**config.mk**
```make
export PLATFORM = ihp-sg13g2
export DESIGN_NAME = uart_tx_arbiter
export DESIGN_NICKNAME = d
export VERILOG_FILES = /design/src/rtl/uart_tx_arbiter.sv
export SDC_FILE = /design/constraint.sdc
export NUM_CORES = 1
export LEC_CHECK = 0
export BUFFER_PORTS_ARGS = -buffer_cell sg13g2_buf_2
export CAP_MARGIN = 40
export CELL_PAD_IN_SITES_DETAIL_PLACEMENT = 0
export CELL_PAD_IN_SITES_GLOBAL_PLACEMENT = 1
export CORE_MARGIN = 24
export CORE_UTILIZATION = 54
export CTS_CLUSTER_SIZE = 8
export DETAILED_ROUTE_END_ITERATION = 8
export GPL_ROUTABILITY_DRIVEN = 0
export PLACE_DENSITY = 0.92
export SYNTH_ARGS = -nofsm -noshare
export SYNTH_HDL_FRONTEND = slang
export SYNTH_SLANG_ARGS = --single-unit
```
**constraint.sdc**
```tcl
create_clock -name CLK50M -period 1.8 [get_ports CLK50M]
set_input_delay 0.09 -clock CLK50M [delete_from_list [all_inputs] [get_ports CLK50M]]
set_output_delay 0.09 -clock CLK50M [all_outputs]
set_load 0.05 [all_outputs]
```
**src/rtl/uart_tx_arbiter.sv**
```systemverilog
// uart_tx_arbiter: shares one UART TX core between two byte FIFOs with round-robin selection.
// Latency: a byte written into an empty FIFO while idle is popped next edge; tx_start the cycle after.
// Backpressure: reqN_full when a FIFO holds DEPTH bytes; writes while full are dropped and flagged in reqN_ovf.

// Per-requester byte FIFO with a sticky overflow flag.
// A write while full is rejected even if a pop happens the same cycle.
module uart_tx_arb_fifo #(
  parameter int DEPTH = 4
) (
  input  logic       clk_i,
  input  logic       rst_i,
  input  logic       wr_i,
  input  logic [7:0] wdata_i,
  input  logic       pop_i,
  input  logic       ovf_clr_i,
  output logic [7:0] head_o,
  output logic       empty_o,
  output logic       full_o,
  output logic       ovf_o
);

  localparam int AW = $clog2(DEPTH);

  logic [7:0]    mem_q [DEPTH];
  logic [AW-1:0] wptr_q, wptr_d;
  logic [AW-1:0] rptr_q, rptr_d;
  logic [AW:0]   cnt_q, cnt_d;
  logic          ovf_q, ovf_d;
  logic          wr_ok;
  logic          pop_ok;

  // Full/empty come straight from the registered count, so they lag a write or pop by one edge.
  assign full_o  = (cnt_q == (AW+1)'(DEPTH));
  assign empty_o = (cnt_q == '0);
  assign head_o  = mem_q[rptr_q];
  assign ovf_o   = ovf_q;

  assign wr_ok  = wr_i && !full_o;
  assign pop_ok = pop_i && !empty_o;

  // Next pointers, count and overflow flag; a fresh overflow wins over a same-cycle clear.
  always_comb begin
    wptr_d = wptr_q;
    rptr_d = rptr_q;
    cnt_d  = cnt_q;
    if (wr_ok) begin
      wptr_d = wptr_q + AW'(1);
    end
    if (pop_ok) begin
      rptr_d = rptr_q + AW'(1);
    end
    case ({wr_ok, pop_ok})
      2'b10:   cnt_d = cnt_q + (AW+1)'(1);
      2'b01:   cnt_d = cnt_q - (AW+1)'(1);
      default: cnt_d = cnt_q;
    endcase
    ovf_d = (ovf_q && !ovf_clr_i) || (wr_i && full_o);
  end

  // Control state with synchronous reset; reset discards all queued bytes.
  always_ff @(posedge clk_i) begin
    if (rst_i) begin
      wptr_q <= '0;
      rptr_q <= '0;
      cnt_q  <= '0;
      ovf_q  <= 1'b0;
    end else begin
      wptr_q <= wptr_d;
      rptr_q <= rptr_d;
      cnt_q  <= cnt_d;
      ovf_q  <= ovf_d;
    end
  end

  // Storage array; contents are don't-care while the count says empty, so no reset.
  always_ff @(posedge clk_i) begin
    if (wr_ok) begin
      mem_q[wptr_q] <= wdata_i;
    end
  end

endmodule

module uart_tx_arbiter #(
  parameter int DEPTH    = 4,
  parameter int GAP_CLKS = 16
) (
  input  logic       CLK50M,
  input  logic       RST,
  input  logic [7:0] req0_data,
  input  logic       req0_wr,
  output logic       req0_full,
  output logic       req0_ovf,
  input  logic [7:0] req1_data,
  input  logic       req1_wr,
  output logic       req1_full,
  output logic       req1_ovf,
  input  logic       ovf_clr,
  output logic [7:0] tx_data,
  output logic       tx_start,
  input  logic       tx_busy,
  output logic       grant_id,
  output logic       active
);

  typedef enum logic [2:0] {
    S_IDLE      = 3'd0,
    S_ISSUE     = 3'd1,
    S_WAIT_BUSY = 3'd2,
    S_WAIT_DONE = 3'd3,
    S_GAP       = 3'd4
  } state_t;

  // Gap counter counts GAP_CLKS-1 down to 0, so it needs room for GAP_CLKS-1 only.
  localparam int GW       = (GAP_CLKS > 1) ? $clog2(GAP_CLKS) : 1;
  localparam int GAP_LOAD = (GAP_CLKS > 0) ? (GAP_CLKS - 1) : 0;

  state_t        state_q, state_d;
  logic [GW-1:0] gap_q, gap_d;
  logic [7:0]    txd_q, txd_d;
  logic          gid_q, gid_d;
  logic          last_q, last_d;

  logic [7:0] head0, head1;
  logic       empty0, empty1;
  logic       pop0, pop1;
  logic       sel;

  uart_tx_arb_fifo #(.DEPTH(DEPTH)) u_fifo0 (
    .clk_i     (CLK50M),
    .rst_i     (RST),
    .wr_i      (req0_wr),
    .wdata_i   (req0_data),
    .pop_i     (pop0),
    .ovf_clr_i (ovf_clr),
    .head_o    (head0),
    .empty_o   (empty0),
    .full_o    (req0_full),
    .ovf_o     (req0_ovf)
  );

  uart_tx_arb_fifo #(.DEPTH(DEPTH)) u_fifo1 (
    .clk_i     (CLK50M),
    .rst_i     (RST),
    .wr_i      (req1_wr),
    .wdata_i   (req1_data),
    .pop_i     (pop1),
    .ovf_clr_i (ovf_clr),
    .head_o    (head1),
    .empty_o   (empty1),
    .full_o    (req1_full),
    .ovf_o     (req1_ovf)
  );

  // On a tie the requester that was not served last wins; otherwise the only non-empty one.
  assign sel = (!empty0 && !empty1) ? !last_q : empty0;

  assign tx_data  = txd_q;
  assign grant_id = gid_q;
  assign active   = (state_q != S_IDLE);

  // Next-state, pop and start-pulse decode for the transmit sequencer.
  always_comb begin
    state_d  = state_q;
    gap_d    = gap_q;
    txd_d    = txd_q;
    gid_d    = gid_q;
    last_d   = last_q;
    pop0     = 1'b0;
    pop1     = 1'b0;
    tx_start = 1'b0;
    case (state_q)
      S_IDLE: begin
        if (!empty0 || !empty1) begin
          pop0    = !sel;
          pop1    = sel;
          txd_d   = sel ? head1 : head0;
          gid_d   = sel;
          last_d  = sel;
          state_d = S_ISSUE;
        end
      end
      S_ISSUE: begin
        tx_start = 1'b1;
        state_d  = S_WAIT_BUSY;
      end
      S_WAIT_BUSY: begin
        // No timeout and no re-issue: a TX core that never goes busy parks us here.
        if (tx_busy) begin
          state_d = S_WAIT_DONE;
        end
      end
      S_WAIT_DONE: begin
        if (!tx_busy) begin
          if (GAP_CLKS == 0) begin
            state_d = S_IDLE;
          end else begin
            gap_d   = GW'(GAP_LOAD);
            state_d = S_GAP;
          end
        end
      end
      S_GAP: begin
        if (gap_q == '0) begin
          state_d = S_IDLE;
        end else begin
          gap_d = gap_q - GW'(1);
        end
      end
      default: begin
        state_d = S_IDLE;
      end
    endcase
  end

  // Sequencer registers; reset aborts any frame in flight and re-arms requester 0 for the first tie.
  always_ff @(posedge CLK50M) begin
    if (RST) begin
      state_q <= S_IDLE;
      gap_q   <= '0;
      txd_q   <= 8'h00;
      gid_q   <= 1'b0;
      last_q  <= 1'b1;
    end else begin
      state_q <= state_d;
      gap_q   <= gap_d;
      txd_q   <= txd_d;
      gid_q   <= gid_d;
      last_q  <= last_d;
    end
  end

endmodule

```
==> results of run 1 <==
==> flip-flops by register name, indices dropped and copies added (netlist names), named ones only <==
signal	cells
u_fifo0.mem_q	32
u_fifo1.mem_q	32
tx_data	8
gap_q	4
state_q	3
u_fifo0.cnt_q	3
u_fifo1.cnt_q	3
u_fifo0.rptr_q	2
u_fifo0.wptr_q	2
u_fifo1.rptr_q	2
u_fifo1.wptr_q	2
grant_id	1
last_q	1
u_fifo0.ovf_o	1
u_fifo1.ovf_o	1
==> cells in the final DEF (no fill, tap or decap) <==
master / count
nor3_1: 7
buf_4: 1
nor2b_1: 5
and3_1: 1
nor3_2: 3
buf_8: 16
buf_2: 36
buf_1: 15
mux2_1: 75
a21oi_2: 2
nand3_1: 6
or4_1: 1
tiehi: 101
nand2b_1: 2
nor2_1: 39
a22oi_1: 3
and2_1: 6
or2_1: 2
a221oi_1: 3
xor2_1: 2
or3_1: 3
inv_2: 1
nand2_1: 10
dlygate4sd3_1: 22
xnor2_1: 10
mux4_1: 16
dfrbpq_1: 101
inv_1: 23
a21oi_1: 6
nor4_1: 4
o21ai_1: 18
nand3b_1: 2
==> logic make-up (layout without fill, tap and decap cells) <==
| logic type | Yosys count | count (layout) | synth area share |
|---|---|---|---|
| buffers and inverters | 37 | 114 | 0.0397 |
| DFF | 101 | 101 | 0.578 |
| muxes | 91 | 91 | 0.230 |
| AOI/OAI and AO/OA | 32 | 32 | 0.0377 |
| xor gates and xnor gates | 12 | 12 | 0.0204 |
| and+or+nand+nor | 91 | 91 | 0.0927 |
| other | 1 | 101 | 0.000848 |
==> where the power goes <==
part           internal [mW]  switching [mW]  total (mW)
sequential              4.28           0.413        4.70
combinational           1.22            1.03        2.25
clock                  0.690           0.550        1.24
total                   6.19            1.99        8.18
==> worst min path at each step <==
stage	startpoint	to	slack, ns	cells past startpoint
2_1_floorplan	req0_wr	u_fifo0.ovf_o$_SDFF_PP0_	0.20	2
5_1_grt	RST	gap_q[2]$_SDFFE_PP0P_	0.28	3
3_5_place_dp	RST	gap_q[1]$_SDFFE_PP0P_	0.28	2
3_3_place_gp	RST	gap_q[2]$_SDFFE_PP0P_	0.28	2
4_1_cts	RST	gap_q[1]$_SDFFE_PP0P_	0.29	3
6_report	RST	gap_q[1]$_SDFFE_PP0P_	0.29	3
==> synth_stat cells (5+ instances only) <==
library cell | count | area, um2
a21oi_1 | 6 | 54.4
and2_1 | 6 | 54.4
buf_1 | 7 | 50.8
buf_2 | 9 | 81.6
buf_4 | 6 | 87.1
dfrbpq_1 | 101 | 4950
inv_1 | 12 | 65.3
mux2_1 | 75 | 1360
mux4_1 | 16 | 610
nand2_1 | 10 | 72.6
nand3_1 | 6 | 54.4
nor2_1 | 39 | 283
nor2b_1 | 5 | 45.4
nor3_1 | 7 | 63.5
o21ai_1 | 18 | 163
xnor2_1 | 10 | 145
==> what timing repair did <==
item / 4_1_cts / 5_1_grt
endpoints found under the setup margin: 0 / 0
endpoints found under the hold margin: 71 / 0
hold buffers: 22 / 0
==> critical path, stage by stage, from the launching register on <==
cell      delay [ns]
dfrbpq_1        0.23
or3_1           0.19
a221oi_1        0.45
mux2_1          0.27
xnor2_1         0.09
nor2_1          0.05
==> stage by stage <==
stage          power [mW]  worst slack (ns)  area (um2)  hold slack (ns)
2_1_floorplan        6.46             0.625        9280            0.204
3_3_place_gp         6.86             0.496        9450            0.282
3_5_place_dp         6.93             0.463        9450            0.284
4_1_cts              8.23             0.416       10300            0.286
5_1_grt              8.59             0.285       10300            0.285
6_report             8.18             0.396       10300            0.295
==> per-layer routing <==
layer,part of all wire,global-route usage,vias up,routed length (um)
Metal2,0.57,0.159,1316,7630
Metal3,0.42,0.0903,22,5580
Metal5,0.00083,0,-,11
Metal1,-,-,1627,-
Metal4,0.0055,0.000436,4,73
==> layout make-up <==
| type | instances | area, um2 | area share |
|---|---|---|---|
| inverters | 13 | 72.6 | 0.00707 |
| clock inverters | 11 | 59.9 | 0.00584 |
| repair buffers | 73 | 795 | 0.0775 |
| clock buffers | 17 | 392 | 0.0382 |
| tie cells | 101 | 733 | 0.0714 |
| flip-flops and latches | 101 | 4950 | 0.482 |
| multi-input cells | 226 | 3260 | 0.318 |
==> impl_metrics.yaml, run 1 <==
route:
  drc: 0
  vias_per_cell: 5.48
  drt-total-wl_um: 13300
  ant_nets: 0
  vias: 2969
  first_pass_iters: 4
  drt-initial-drc-count: 149
  wl_per_cell_um: 24.5
layout:
  drive_gt1_frac: 0.109
  nNetsFinal: 555
  antenna_cells: 0
  final_util: 0.674
  layout.cells.non_filler: 542
  n_fill_cell: 677
  syn_to_final_growth_pct: 19.9
floorplanning:
  die_w_um: 174
  ioPinCount: 37
  die_area_um2: 30200
  start_util: 0.562
  rows: 32
  die_height_um: 174
  taps: 0
  core_um2: 15200
critical_path:
  critPathRequiredTime_ns: 2.02
  cp.arrival_ns: 1.62
  startpoint_type: "flop"
  crit_type: "flop to flop"
  r2r_end: "u_fifo0.cnt_q[2]$_SDFFE_PP0P_"
  end_kind: "flop"
  reg2reg_depth: 5
  cp-endpoint: "u_fifo0.cnt_q[2]$_SDFFE_PP0P_"
  reg2reg_setup_slack_ns: 0.40
  cp_max_fo: 7
  regToRegStartpoint: "u_fifo1.cnt_q[2]$_SDFFE_PP0P_"
  cp-startpoint: "u_fifo1.cnt_q[2]$_SDFFE_PP0P_"
clock_network:
  cts_sinks: 101
  cts_buffers: 17
  htreeDepth: 4
  ctsResizeCount: 0
  cts_setup_buffers: 0
  clockBufferDepth: 2
  cts-root-buf: "buf_4"
  clkTransAtPathRegs_ns: 0.04
  clock_latency_ns: 0.34
  cts_tree: "built"
run_status:
  violations: "fanout limit"
  status: "finished, violations left"
sta:
  setup_tns_ns: 0
  clock_skew_ns: 0.00214
  period_share: 0.780
  final.min_clock_period_ns: 1.40
  rsz0062_at_grt: "no"
  setup_violations: 0
  slew_violations: 0
  hold_violations: 0
  drv_fanout: 1
  worst_pin_slew_ns: 0.543
  max_freq_mhz: 712
  relSlewSlack: 0.784
power:
  leakagePower_nw: 378
  power.density_nw_per_um2: 797
  irDropWorstVdd_mv: 8.86
min_path:
  hold_class: "primary input to flop"
synth:
  seq_area_frac_synth: 0.578
  syn-cell-area_um2: 8550
  ys_warn_count: 1
  synthDistinctLibCells: 31
  netlist_instances: 365
  avgSynthCellArea_um2: 23.4
  synth_seq_cells: 101
  synth_top_flop_cell: "dfrbpq_1"
global_route:
  grt_pass1_vias: 3224
  grt_max_degree: 17
  grt_antenna_before_repair: 0
  grt_pass1_wl_um: 21100
  track_usage: 0.0605
  grt_overflow: 0
placement:
  place_inst: 492
  numPortBuffers: 36
  dp_hpwl_um: 9580
run:
  drv_cap: 0
Note: power is estimated with default switching activity, not from simulation.
==> inputs of run 2 (changes only) <==
Settings changed: CORE_UTILIZATION 54 to 50, PLACE_DENSITY 0.92 to 0.86.
Clock period 1.8 ns to 1.4 ns, I/O delays scaled along.
==> impl_metrics.yaml, run 2 (synthesized netlist as in run 1, its figures left out) <==
run_status:
  status: "finished, violations left"
  violations: "fanout limit"
global_route:
  grt_max_degree: 17
  grt_overflow: 0
  grt_antenna_before_repair: 0
  grt_pass1_vias: 3168
  track_usage: 0.0575
  grt_pass1_wl_um: 20600
sta:
  drv_fanout: 1
  max_freq_mhz: 771
  hold_violations: 0
  final.min_clock_period_ns: 1.30
  clock_skew_ns: 0.00487
  relSlewSlack: 0.790
  rsz0062_at_grt: "no"
  period_share: 0.926
  setup_violations: 0
  setup_tns_ns: 0
  worst_pin_slew_ns: 0.527
  slew_violations: 0
layout:
  drive_gt1_frac: 0.121
  nNetsFinal: 558
  n_fill_cell: 794
  syn_to_final_growth_pct: 20.6
  layout.cells.non_filler: 545
  final_cell_mix: "dfrbpq_1 (101), tiehi (101), mux2_1 (75)"
  antenna_cells: 0
  seqCellArea_um2: 4950
  multi_input_area_um2: 3260
power:
  leakagePower_nw: 436
  power.density_nw_per_um2: 1020
  irDropWorstVdd_mv: 8.83
clock_network:
  cts_sinks: 101
  ctsResizeCount: 0
  htreeDepth: 4
  cts_buffers: 17
  clock_latency_ns: 0.34
  cts-root-buf: "buf_4"
  clockBufferDepth: 2
  cts_tree: "built"
  clkTransAtPathRegs_ns: 0.04
critical_path:
  cp_max_fo: 8
  end_kind: "flop"
  crit_type: "flop to flop"
  critPathRequiredTime_ns: 1.62
  cp.arrival_ns: 1.51
  path_delay_family: "simple AND/OR/NAND/NOR gates"
  path_cells: "nor2_1 -> a21oi_2 -> nand3_1 -> mux2_1"
  slowest_delay_ns: 0.48
  startpoint_type: "flop"
  slowest_stage: "nand3_1"
  path_buf_inv: 0
route:
  wl_metal4_um: 138
  wl_metal2_um: 7150
  drt-initial-drc-count: 87
  first_pass_iters: 4
  vias: 2937
  ant_nets: 0
  vias_per_cell: 5.39
  routed.top_layer: "Metal4"
  drt-total-wl_um: 12900
  wl_metal3_um: 5580
  wl_per_cell_um: 23.6
  drc: 0
placement:
  numPortBuffers: 36
  dp_hpwl_um: 9680
  place_inst: 495
floorplanning:
  taps: 0
  rows: 33
  die_area_um2: 32000
  die_height_um: 179
  ioPinCount: 37
  start_util: 0.525
  die_w_um: 179
  core_um2: 16300
min_path:
  hold_class: "primary input to flop"
run:
  drv_cap: 0
run 2: cell count changes in the layout (fill, tap and decap cells not counted), sizes merged:
cell / before / now
buf: 68 / 71
run 2: timing repair:
| action | 4_1_cts | 5_1_grt |
|---|---|---|
| setup buffers | 0 | 0 |
| hold buffers | 22 | 0 |
| hold endpoints to repair | 71 | 0 |
run 2: report_power, final:
part	switching, mW	internal, mW
logic	1.37	1.61
registers	0.447	5.51
clock network	0.712	0.886
total	2.53	8.01
run 2: per-layer routing:
layer,GRT usage,vias to the layer above
Metal1,-,1632
Metal2,0.146,1275
Metal3,0.0902,30
Metal4,0,0
Metal5,0,-
run 2: final cells by class:
cell class                      count  area share
Sequential cell                   101       0.480
Multi-Input combinational cell    226       0.316
Inverter                           13     0.00704
Clock inverter                     11     0.00580
Clock buffer                       17      0.0380
Tie cell                          101      0.0711
Timing Repair Buffer               76      0.0823
run 2: worst register-to-register path, delay by kind of cell (launching register included):
kind	cells	stage delay [ns]
and+or+nand+nor	2	0.56
DFF	1	0.22
muxes	1	0.23
AOI/OAI and AO/OA	1	0.16
run 2: metrics by stage:
stage | setup WS, ns | power (mW) | area, um2 | utilization | hold slack (ns)
floorplan | 0.225 | 8.31 | 9280 | - | 0.184
global placement | 0.182 | 8.86 | 9500 | 0.584 | 0.257
detailed placement | 0.133 | 8.95 | 9500 | 0.584 | 0.261
CTS | 0.115 | 10.6 | 10300 | 0.633 | 0.0398
global route | 0.0167 | 11.1 | 10300 | 0.633 | 0.0597
finish | 0.103 | 10.5 | 10300 | 0.633 | 0.0581
run 2: worst paths after layout:
kind                                 startpoint                            end  slack (ns)  cells past startpoint
setup / recovery  u_fifo0.cnt_q[0]$_SDFFE_PP0P_  u_fifo0.mem_q[3][5]$_DFFE_PP_        0.10                      4
hold / removal                          tx_busy        state_q[2]$_SDFFE_PP0P_        0.06                      4
setup reg to reg  u_fifo0.cnt_q[0]$_SDFFE_PP0P_  u_fifo0.mem_q[3][5]$_DFFE_PP_        0.10                      4
hold reg to reg           gap_q[3]$_SDFFE_PP0P_          gap_q[3]$_SDFFE_PP0P_        0.30                      1
==> inputs of run 3 (changes only) <==
Settings changed: RECOVER_POWER set to 25.
==> impl_metrics.yaml, run 3 (synthesized netlist as in run 1, its figures left out) <==
critical_path:
  regToRegStartpoint: "u_fifo0.cnt_q[0]$_SDFFE_PP0P_"
  cp.arrival_ns: 1.51
  path_buf_inv: 0
  critPathRequiredTime_ns: 1.62
  startpoint_type: "flop"
  path_delay_family: "simple AND/OR/NAND/NOR gates"
  cp_max_fo: 8
  end_kind: "flop"
  slowest_delay_ns: 0.48
  crit_type: "flop to flop"
  r2r_end: "u_fifo0.mem_q[3][5]$_DFFE_PP_"
  reg2reg_setup_slack_ns: 0.10
  slowest_stage: "nand3_1"
  path_cells: "nor2_1 -> a21oi_2 -> nand3_1 -> mux2_1"
  reg2reg_depth: 4
floorplanning:
  rows: 33
  start_util: 0.525
  die_area_um2: 32000
  ioPinCount: 37
  taps: 0
  core_um2: 16300
  die_w_um: 179
  die_height_um: 179
clock_network:
  cts_tree: "built"
  ctsResizeCount: 0
  clock_latency_ns: 0.34
  htreeDepth: 4
  cts_buffers: 17
  cts-root-buf: "buf_4"
  clockBufferDepth: 2
  clkTransAtPathRegs_ns: 0.04
  cts_sinks: 101
run:
  drv_cap: 0
route:
  drt-initial-drc-count: 87
  vias_per_cell: 5.37
  wl_metal4_um: 92
  drc: 0
  wl_metal2_um: 7190
  wl_metal3_um: 5570
  drt-total-wl_um: 12800
  vias: 2924
  wl_per_cell_um: 23.6
  ant_nets: 0
  first_pass_iters: 4
sta:
  setup_tns_ns: 0
  drv_fanout: 1
  max_freq_mhz: 770
  final.min_clock_period_ns: 1.30
  worst_pin_slew_ns: 0.527
  rsz0062_at_grt: "no"
  hold_violations: 0
  period_share: 0.928
  fin_ws_ns: 0.101
  relSlewSlack: 0.790
  slew_violations: 0
  clock_skew_ns: 0.00419
  setup_violations: 0
  holdWs_ns: 0.0551
layout:
  drive_gt1_frac: 0.0972
  final_cell_mix: "dfrbpq_1 (101), tiehi (101), mux2_1 (75)"
  stdcell_area_um2: 10300
  nNetsFinal: 558
  syn_to_final_growth_pct: 20.1
  layout.cells.non_filler: 545
  final_util: 0.631
  antenna_cells: 0
global_route:
  grt_max_degree: 17
  track_usage: 0.0575
  grt_antenna_before_repair: 0
  grt_pass1_vias: 3168
  grt_overflow: 0
  grt_pass1_wl_um: 20600
placement:
  dp_hpwl_um: 9680
  numPortBuffers: 36
  place_inst: 495
  dp_slack_ns: 0.133
  placed_area_um2: 9500
run_status:
  status: "finished, violations left"
  violations: "fanout limit"
power:
  power.density_nw_per_um2: 1020
  total_power_mw: 10.5
  irDropWorstVdd_mv: 8.84
  leakagePower_nw: 436
min_path:
  hold_start: "tx_busy"
  min_path_cells: 4
  min_to: "state_q[2]$_SDFFE_PP0P_"
  hold_class: "primary input to flop"
==> run 3: what timing repair did <==
action / 4_1_cts / 5_1_grt
endpoints found under the hold margin: 71 / 0
setup endpoints to repair: 0 / 0
setup buffers: 0 / 0
hold buffers: 22 / 0
==> run 3: routing by layer <==
layer   vias up  share of wire  GRT usage
Metal2     1266           0.56      0.146
Metal4        0         0.0072          0
Metal5        -              0          0
Metal3       24           0.43     0.0902
Metal1     1634              -          -
==> run 3: tightest hold or removal path, cell delays in order <==
cell      delay [ns]
buf_2           0.06
nand2_1         0.05
a21oi_1         0.08
a221oi_1        0.08
==> run 3: area by class of cell <==
| class | count | area (um2) |
|---|---|---|
| fill | 804 | 6010 |
| sequential | 101 | 4950 |
| multi-input combinational | 226 | 3260 |
| timing repair buffer | 76 | 811 |
| tie | 101 | 733 |
| clock buffer | 17 | 392 |
| inverter | 13 | 72.6 |
| clock inverter | 11 | 59.9 |
==> run 3: worst max-delay path by stage <==
| stage | from | endpoint | cells after the start |
|---|---|---|---|
| 2_1_floorplan | state_q[0]$_SDFFE_PP0P_ | u_fifo0.cnt_q[2]$_SDFFE_PP0P_ | 8 |
| 4_1_cts | u_fifo1.cnt_q[0]$_SDFFE_PP0P_ | u_fifo0.cnt_q[1]$_SDFFE_PP0P_ | 7 |
| 6_report | u_fifo0.cnt_q[0]$_SDFFE_PP0P_ | u_fifo0.mem_q[3][5]$_DFFE_PP_ | 4 |
| 3_5_place_dp | u_fifo1.cnt_q[0]$_SDFFE_PP0P_ | u_fifo0.cnt_q[1]$_SDFFE_PP0P_ | 7 |
| 5_1_grt | u_fifo0.cnt_q[0]$_SDFFE_PP0P_ | u_fifo0.mem_q[2][5]$_DFFE_PP_ | 4 |
| 3_3_place_gp | u_fifo1.cnt_q[0]$_SDFFE_PP0P_ | u_fifo0.cnt_q[1]$_SDFFE_PP0P_ | 7 |
==> run 3: power breakdown <==
| group | internal [mW] | switching (mW) |
|---|---|---|
| clock | 0.886 | 0.710 |
| combinational | 1.58 | 1.37 |
| sequential | 5.51 | 0.446 |
| total | 7.98 | 2.52 |
